### src/rtl/bf16_operand_issue.sv
// rtl/bf16_operand_issue.sv - bfloat16 operand FIFO with sanitising and classification on entry
// Triples are cleaned up at push time so the ALU only ever sees canonical operands.
module bf16_operand_issue #(
  parameter int DEPTH = 4,
  parameter int CW    = $clog2(DEPTH) + 1
) (
  input  logic          clk,
  input  logic          rst_n,
  input  logic          flush,
  input  logic          in_valid,
  output logic          in_ready,
  input  logic [1:0]    in_op,
  input  logic [15:0]   in_a,
  input  logic [15:0]   in_b,
  output logic          out_valid,
  input  logic          out_ready,
  output logic [1:0]    out_op,
  output logic [15:0]   out_a,
  output logic [15:0]   out_b,
  output logic [2:0]    out_cls_a,
  output logic [2:0]    out_cls_b,
  output logic [CW-1:0] count,
  output logic          illegal_op,
  output logic          nan_seen
);

  localparam int AW = $clog2(DEPTH);

  localparam logic [2:0] CLS_NORM = 3'b000;
  localparam logic [2:0] CLS_ZERO = 3'b001;
  localparam logic [2:0] CLS_INF  = 3'b011;
  localparam logic [2:0] CLS_NAN  = 3'b100;

  // Returns {class, sanitised value}. A zero exponent always yields a signed zero,
  // which covers both true zeros and flushed subnormals.
  function automatic logic [18:0] sanitise(input logic [15:0] x);
    logic [18:0] r;
    if (x[14:7] == 8'h00)
      r = {CLS_ZERO, x[15], 15'h0000};
    else if (x[14:7] == 8'hFF)
      r = (x[6:0] == 7'h00) ? {CLS_INF, x} : {CLS_NAN, 16'h7FC0};
    else
      r = {CLS_NORM, x};
    return r;
  endfunction

  // Entry layout: {op[39:38], a[37:22], b[21:6], cls_a[5:3], cls_b[2:0]}
  logic [39:0]   mem [DEPTH];
  logic [AW-1:0] wr_ptr;
  logic [AW-1:0] rd_ptr;
  logic [18:0]   san_a;
  logic [18:0]   san_b;
  logic [39:0]   head;
  logic          push;
  logic          pop;
  logic          store;
  logic          reserved;

  assign san_a    = sanitise(in_a);
  assign san_b    = sanitise(in_b);
  assign reserved = (in_op == 2'b11);

  assign in_ready  = (count < CW'(DEPTH)) & ~flush;
  assign out_valid = (count != '0);
  assign push      = in_valid & in_ready;
  assign store     = push & ~reserved;
  assign pop       = out_valid & out_ready & ~flush;

  assign head      = mem[rd_ptr];
  assign out_op    = out_valid ? head[39:38] : 2'b00;
  assign out_a     = out_valid ? head[37:22] : 16'h0000;
  assign out_b     = out_valid ? head[21:6]  : 16'h0000;
  assign out_cls_a = out_valid ? head[5:3]   : 3'b000;
  assign out_cls_b = out_valid ? head[2:0]   : 3'b000;

  always_ff @(posedge clk or negedge rst_n) begin
    if (!rst_n) begin
      for (int i = 0; i < DEPTH; i++) mem[i] <= '0;
      wr_ptr     <= '0;
      rd_ptr     <= '0;
      count      <= '0;
      illegal_op <= 1'b0;
      nan_seen   <= 1'b0;
    end else if (flush) begin
      wr_ptr     <= '0;
      rd_ptr     <= '0;
      count      <= '0;
      illegal_op <= 1'b0;
      nan_seen   <= 1'b0;
    end else begin
      if (store) begin
        mem[wr_ptr] <= {in_op, san_a[15:0], san_b[15:0], san_a[18:16], san_b[18:16]};
        wr_ptr      <= wr_ptr + AW'(1);
      end
      if (pop)
        rd_ptr <= rd_ptr + AW'(1);
      count <= count + CW'(store) - CW'(pop);
      if (push && reserved)
        illegal_op <= 1'b1;
      // Discarded reserved triples never reach storage, so they cannot flag a NaN.
      if (store && (san_a[18:16] == CLS_NAN || san_b[18:16] == CLS_NAN))
        nan_seen <= 1'b1;
    end
  end

endmodule

### config.mk
export PLATFORM = asap7
export DESIGN_NAME = bf16_operand_issue
export DESIGN_NICKNAME = d
export VERILOG_FILES = /design/src/rtl/bf16_operand_issue.sv
export SDC_FILE = /design/constraint.sdc
export NUM_CORES = 1
export LEC_CHECK = 0
export ABC_AREA = 1
export BUFFER_PORTS_ARGS = -buffer_cell BUFx4_ASAP7_75t_R
export CORE_ASPECT_RATIO = 0.75
export CORE_MARGIN = 1
export CORE_UTILIZATION = 61
export CORNER = BC
export DETAILED_ROUTE_END_ITERATION = 7
export HOLD_SLACK_MARGIN = 8.0
export PLACE_DENSITY = 0.88
export SLEW_MARGIN = 0
export SYNTH_ARGS = -nofsm -noshare
export SYNTH_HDL_FRONTEND = slang
export SYNTH_SLANG_ARGS = --single-unit
### constraint.sdc
# times in ps, capacitances in fF
create_clock -name clk -period 230 [get_ports clk]
set_input_delay 34.5 -clock clk [delete_from_list [all_inputs] [get_ports clk]]
set_output_delay 34.5 -clock clk [all_outputs]
set_load 5 [all_outputs]
==> metrics.md, run 1 <==
| Metric | Value |
|---|---|
| I/O Pins | `86` |
| Clk pin slew, worst setup/hold paths | `12 ps` |
| Setup violations, final | `41` |
| Clock Latency Late Sink | `62 ps` |
| Synthesized netlist cell count | `933` |
| Unrepaired setup endpoints after global routing | `true` |
| Vias in the first global route | `9270` |
| Overflow after GRT | `0` |
| Layout filler cell count | `1006` |
| CTS Sinks | `169` |
| Syn avg cell area | `0.145 um^2` |
| Grt M2 use | `33.9%` |
| Cell Count, Final, Fillers Out | `1350` |
| Violated checks | `setup timing` |
| First-pass GRT wire length | `4970 um` |
| Final Skew | `2.97 ps` |
| Final HPWL DP | `1880 um` |
| Count of state elements after synthesis | `169` |
| Starting Density | `62.2%` |
| Violation count after the first detailed-route iteration | `209` |
| CP peak stage delay | `46 ps` |
| Row cnt | `47` |
| Routed WL per cell | `2.31 um` |
| CP endpoint kind | `output port` |
| Die height | `14.9 um` |
| Core utilization of the finished layout | `76.8%` |
| Cts bufs inserted | `17` |
| Buffers on Ports | `85` |
| Die X | `19.2 um` |
| Critical Path AT | `225 ps` |
| TritonCTS clock tree | `done` |
| Achievable Freq | `3850 MHz` |
| Hold slack | `12.2 ps` |
| Via density | `7.47` |
| Syn. warnings | `1` |
| Clk root buf | `BUFx4` |
| Leakage | `0.0924 uW` |
| Sequential area share after synthesis | `47.2%` |
| Post-Syn Area | `136 um^2` |
| Core area | `218 um^2` |
| Status | `complete, but fails checks` |
| Pwr dens | `24500 mW/mm^2` |
| Max Cap Viol | `0` |
| Tightest Pin Transition | `162 ps` |
| H-tree level count | `4` |
| Slew Limit Fails | `0` |
| Final setup TNS | `-1001 ps` |
| Netlist cell types | `21` |
| Slowest cell on crit path | `DFFASRHQNx1` |
| Critical Path RT | `196 ps` |
| Placed instance count | `1242` |
| Full die area | `287 um^2` |
| Post-route DRC | `0` |
| Fin crit period | `260 ps` |
| RD Place Congestion | `0.571` |
| NumNets Final | `1285` |
| Antenna fix cells | `0` |
| Kind of critical path | `reg -> out` |
| Maximum VDD drop | `7.48 mV` |
| Slew headroom | `49.3%` |
| Share of cells above drive strength 1 | `24.7%` |
| Total wire length | `3110 um` |
| Routed Antenna Nets | `0` |
| Grt M3 use | `27.1%` |
| GR Layer Usage M4 | `3.63%` |
| Via count | `10.1k` |
| Area grow syn2layout | `23.4%` |
| TritonRoute pass-1 iters | `4` |
| Crit Path Max Fanout | `21` |
| Hold crit path type | `in -> reg` |
| Tot GR Track Use | `13.7%` |
| CP Launch Type | `flip-flop` |
| Longest Clk Path Bufs | `2` |
| Crit share post-route | `113%` |
| Largest net degree at the start of global routing | `45` |
| Min setup slack post-route | `-29.9 ps` |
| Hold Vio Cnt, Final | `0` |
| Busiest layer in global routing | `M2` |
| Cell Chain, Critical Path | `BUFx6f, BUFx6f, BUFx16f, AO21x1, AOI21x1, BUFx4f` |
| Crit-path most repeated cell | `BUFx6f` |
-- layout by cell type, fill, tap and decap left out, types with 38 or more instances in the layout --
cell / synthesis / layout
AO21x1: 191 / 191
DFFASRHQNx1: 169 / 169
TIEHIx1: 1 / 169
NAND2x1: 145 / 145
OAI21x1: 117 / 117
BUFx2: 63 / 62
INVx1: 55 / 52
AOI21x1: 52 / 52
OA21x2: 46 / 46
BUFx4: 0 / 46
BUFx6f: 5 / 38
-- layer usage --
metal	routed length (um)	vias up
M1	-	3551
M2	982	5500
M3	1550	966
M4	525	63
M5	53	0
M6	0	0
M7	0	-
-- registers in the layout, indices dropped and copies added (netlist names) --
name	flops
mem	160
count	3
illegal_op	1
nan_seen	1
wr_ptr	2
rd_ptr	2
-- cell type report --
cell class | instances | area (um^2) | area share [%]
Clock buffer | 26 | 4.97 | 2.97
Clock inverter | 4 | 0.335 | 0.200
Inverter | 57 | 2.65 | 1.59
Multi-Input combinational cell | 628 | 62.8 | 37.5
Sequential cell | 169 | 64.1 | 38.3
Tap cell | 94 | 2.74 | 1.64
Tie cell | 169 | 7.39 | 4.42
Timing Repair Buffer | 203 | 22.3 | 13.3
-- cells in the mapped netlist --
| cell | instances | area, um^2 |
|---|---|---|
| TIEHIx1 | 1 | 0.0437 |
| INVx3 | 2 | 0.146 |
| INVx1 | 55 | 2.41 |
| NAND2x1 | 145 | 12.7 |
| AOI21x1 | 52 | 6.07 |
| BUFx6f | 5 | 0.729 |
| DFFASRHQNx1 | 169 | 64.1 |
| BUFx2 | 63 | 4.59 |
| NAND2x2 | 7 | 1.02 |
| NOR2x1 | 34 | 2.97 |
| FAx1 | 1 | 0.204 |
| AO32x1 | 1 | 0.117 |
| BUFx3 | 10 | 0.875 |
| OA21x2 | 46 | 4.69 |
| AO21x1 | 191 | 16.7 |
| NAND3x2 | 2 | 0.583 |
| AND2x2 | 11 | 0.962 |
| OAI21x1 | 117 | 13.6 |
| NAND3x1 | 13 | 2.08 |
| AND3x1 | 3 | 0.262 |
| NOR2x2 | 5 | 0.729 |
-- worst max-delay path: cells and delay by family (launching register included) --
family	cells	cell delay, ps
compound gates	2	34
flops	1	46
buf+inv	4	75
-- power breakdown --
| group | internal (uW) | switching, uW |
|---|---|---|
| Sequential | 1330 | 182 |
| Clock | 605 | 418 |
| Combinational | 752 | 813 |
| Total | 2690 | 1410 |
-- repair_timing --
action,in CTS,in global routing
gates resized for setup,80,7
setup buffers,6,3
hold endpoints to repair,178,10
pin swaps,24,7
endpoints found under the setup margin,41,41
cloned,9,0
hold buffers,57,3
-- worst paths after layout --
path,startpoint,endpoint,slack [ps],cells past startpoint
worst min-delay path,flush,wr_ptr[1]$_DFFE_PN0P_,12,4
min in group asynchronous,rst_n,mem[150]$_DFFE_PN0P_,17,4
max in group asynchronous,rst_n,mem[117]$_DFFE_PN0P_,144,4
worst min register to register,mem[30]$_DFFE_PN0P_,mem[30]$_DFFE_PN0P_,38,1
worst max-delay path,rd_ptr[0]$_DFFE_PN0P_,out_op[0],-30,6
worst max register to register,count[2]$_DFF_PN0_,mem[19]$_DFFE_PN0P_,12,8
-- metrics by stage --
step	setup slack, ps	power (uW)	instance area (um^2)
after floorplan	13.9	2600	143
after global placement	14.8	2900	153
after detailed placement	11.5	2920	153
after CTS	-26.3	4080	167
after global routing	-34.1	4200	167
final	-29.9	4100	167
-- kinds of logic after synthesis --
kind of cell	after synthesis	synth area share, %
AOI/OAI and AO/OA	407	30.4
and+or+nand+nor	220	15.7
DFF	169	47.2
buffers and inverters	135	6.45
adders and majority gates	1	0.151
other	1	0.0323
No activity file was read; power rests on OpenSTA's default activity.
==> inputs of run 2 (changes only) <==
--- a/config.mk
+++ b/config.mk
@@ -12,7 +12,6 @@
 export CORE_UTILIZATION = 61
 export CORNER = BC
 export DETAILED_ROUTE_END_ITERATION = 7
-export HOLD_SLACK_MARGIN = 8.0
 export PLACE_DENSITY = 0.88
 export SLEW_MARGIN = 0
 export SYNTH_ARGS = -nofsm -noshare
==> constraint.sdc (replaced) <==
# times in ps, capacitances in fF
create_clock -name clk -period 260 [get_ports clk]
set_input_delay 39 -clock clk [delete_from_list [all_inputs] [get_ports clk]]
set_output_delay 39 -clock clk [all_outputs]
set_load 5 [all_outputs]
==> run 2 against run 1 <==
The flow still finishes with violations (setup timing); worst setup slack improved by 27 ps; non-clock buffer count is 55 lower; flip-flop and latch count is the same; highest routed layer unchanged.
==> metrics.md, run 2 (synthesis gave the netlist of run 1 again) <==
| Metric | Value |
|---|---|
| Status | `complete, but fails checks` |
| Violated checks | `setup timing` |
| Kind of critical path | `reg -> out` |
| Max Cap Viol | `0` |
| Cts bufs inserted | `17` |
| Via count | `9678` |
| Leakage | `0.0873 uW` |
| Crit share post-route | `101%` |
| CTS Sinks | `169` |
| Hold endpoint | `mem[115]$_DFFE_PN0P_` |
| Clk pin slew, worst setup/hold paths | `16 ps` |
| DP Worst Slack | `26.1 ps` |
| Die height | `14.9 um` |
| Longest Clk Path Bufs | `2` |
| Maximum VDD drop | `8.71 mV` |
| Core area | `218 um^2` |
| H-tree level count | `4` |
| Min setup slack post-route | `-2.81 ps` |
| RD Place Congestion | `0.555` |
| Number of cells on the worst hold path | `4` |
| Hold crit path type | `in -> reg` |
| Hold slack | `6.25 ps` |
| Achievable Freq | `3810 MHz` |
| Unrepaired setup endpoints after global routing | `true` |
| Routed Antenna Nets | `0` |
| Via density | `7.46` |
| Leading cell types in the layout, fill and taps excluded | `191 x AO21x1, 169 x DFFASRHQNx1, 169 x TIEHIx1, 145 x NAND2x1, 117 x OAI21x1` |
| Starting Density | `62.2%` |
| Critical Path AT | `224 ps` |
| Post-route DRC | `0` |
| Final Skew | `6.02 ps` |
| TritonCTS clock tree | `done` |
| Area grow syn2layout | `19.9%` |
| Detailed-routed wire length on M3 | `1410 um` |
| Final setup TNS | `-7.36 ps` |
| Flip-flop count of the largest register after layout | `160` |
| Slew Limit Fails | `0` |
| HP Start | `in_a[13]` |
| Pwr dens | `21900 mW/mm^2` |
| NumNets Final | `1230` |
| Full die area | `287 um^2` |
| Tightest Pin Transition | `142 ps` |
| Overflow after GRT | `0` |
| Slew headroom | `55.6%` |
| Critical Path RT | `221 ps` |
| Vias in the first global route | `8824` |
| Most flops, register | `mem` |
| Final HPWL DP | `1790 um` |
| Hold Vio Cnt, Final | `0` |
| Worst reg2reg startpoint | `count[2]$_DFF_PN0_` |
| Crit Path Max Fanout | `21` |
| TritonRoute pass-1 iters | `4` |
| Clk root buf | `BUFx4` |
| I/O Pins | `86` |
| Row cnt | `47` |
| M2 Wirelength | `939 um` |
| Die X | `19.2 um` |
| Worst r2r dst | `mem[39]$_DFFE_PN0P_` |
| Leading registers by flop count | `mem (160), count (3)` |
| Violation count after the first detailed-route iteration | `237` |
| WL M4 | `469 um` |
| R2R depth | `8` |
| Largest net degree at the start of global routing | `51` |
| Commonest non-fill, non-tap cell in the layout | `AO21x1` |
| CP Launch Type | `flip-flop` |
| Tot GR Track Use | `12.4%` |
| CP endpoint kind | `output port` |
| Antenna fix cells | `0` |
| Clock Latency Late Sink | `64 ps` |
| Setup violations, final | `7` |
| Buffers on Ports | `85` |
| Total wire length | `2860 um` |
| First-pass GRT wire length | `4580 um` |
| Fin crit period | `263 ps` |
| Share of cells above drive strength 1 | `21.3%` |
| Worst-case register-to-register setup slack | `38 ps` |
| Routed WL per cell | `2.21 um` |
[run 2: changes by cell type in the layout (fill, tap and decap cells not counted), moves of 3 or more]
cell / delta
INVx5: +3
BUFx6f: +19
BUFx3: -13
BUFx4f: -26
BUFx2: -35
[run 2: how the worst max path moves through the flow]
stage                          start              endpoint  slack [ps]  depth (start not counted)
6_report       rd_ptr[0]$_DFFE_PN0P_             out_b[15]          -3                          6
5_1_grt        rd_ptr[0]$_DFFE_PN0P_              out_a[5]          -9                          5
4_1_cts        rd_ptr[0]$_DFFE_PN0P_          out_cls_b[2]        -0.4                          6
3_5_place_dp                in_op[0]   mem[72]$_DFFE_PN0P_          26                          8
3_3_place_gp                in_op[0]   mem[72]$_DFFE_PN0P_          30                          8
2_1_floorplan     count[2]$_DFF_PN0_  mem[108]$_DFFE_PN0P_          44                          8
[run 2: power by group]
| part | leakage [uW] | internal [uW] | total [uW] | switching [uW] |
|---|---|---|---|---|
| clock network | 0.00475 | 495 | 884 | 389 |
| registers | 0.0200 | 1180 | 1340 | 160 |
| logic | 0.0625 | 640 | 1340 | 696 |
[run 2: per-layer routing]
metal | GRT usage, % | part of all wire (%) | vias up
M7 | 0 | 0 | -
M6 | 0 | 0 | 0
M5 | 2.03 | 1.7 | 0
M4 | 3.09 | 16 | 64
M3 | 24.2 | 49 | 870
M2 | 31.7 | 33 | 5301
M1 | - | - | 3443
[run 2: final cells by class]
class	instances	area [um^2]
well taps	94	2.74
flip-flops and latches	169	64.1
multi-input cells	628	62.8
fillers	1039	55.4
inverters	57	2.60
tie cells	169	7.39
repair buffers	148	17.7
clock buffers	24	4.51
clock inverters	8	0.714
[run 2: timing repair]
item                                    in CTS  in global routing
hold buffers                                23                  2
gates resized for setup                     82                 32
endpoints found under the setup margin      41                 41
setup buffers                                4                  1
cloned                                       5                  1
hold endpoints to repair                   106                  4
pin swaps                                    1                 15
[run 2: critical path, cell delays in order, from the launching register on]
cell         delay (ps)
DFFASRHQNx1          49
BUFx3                24
BUFx16f              20
AO21x1               17
AO21x1               18
AOI21x1              12
BUFx6f               18
[run 2: metrics by stage]
stage               instances  power [uW]  cell area (um^2)  utilization, %
global route             1297        3650               163            74.6
detailed placement       1229        2560               152            69.6
CTS                      1293        3510               161            74.0
finish                   1297        3560               163            74.6
global placement         1229        2540               152            69.6
floorplan                1101        2300               143               -
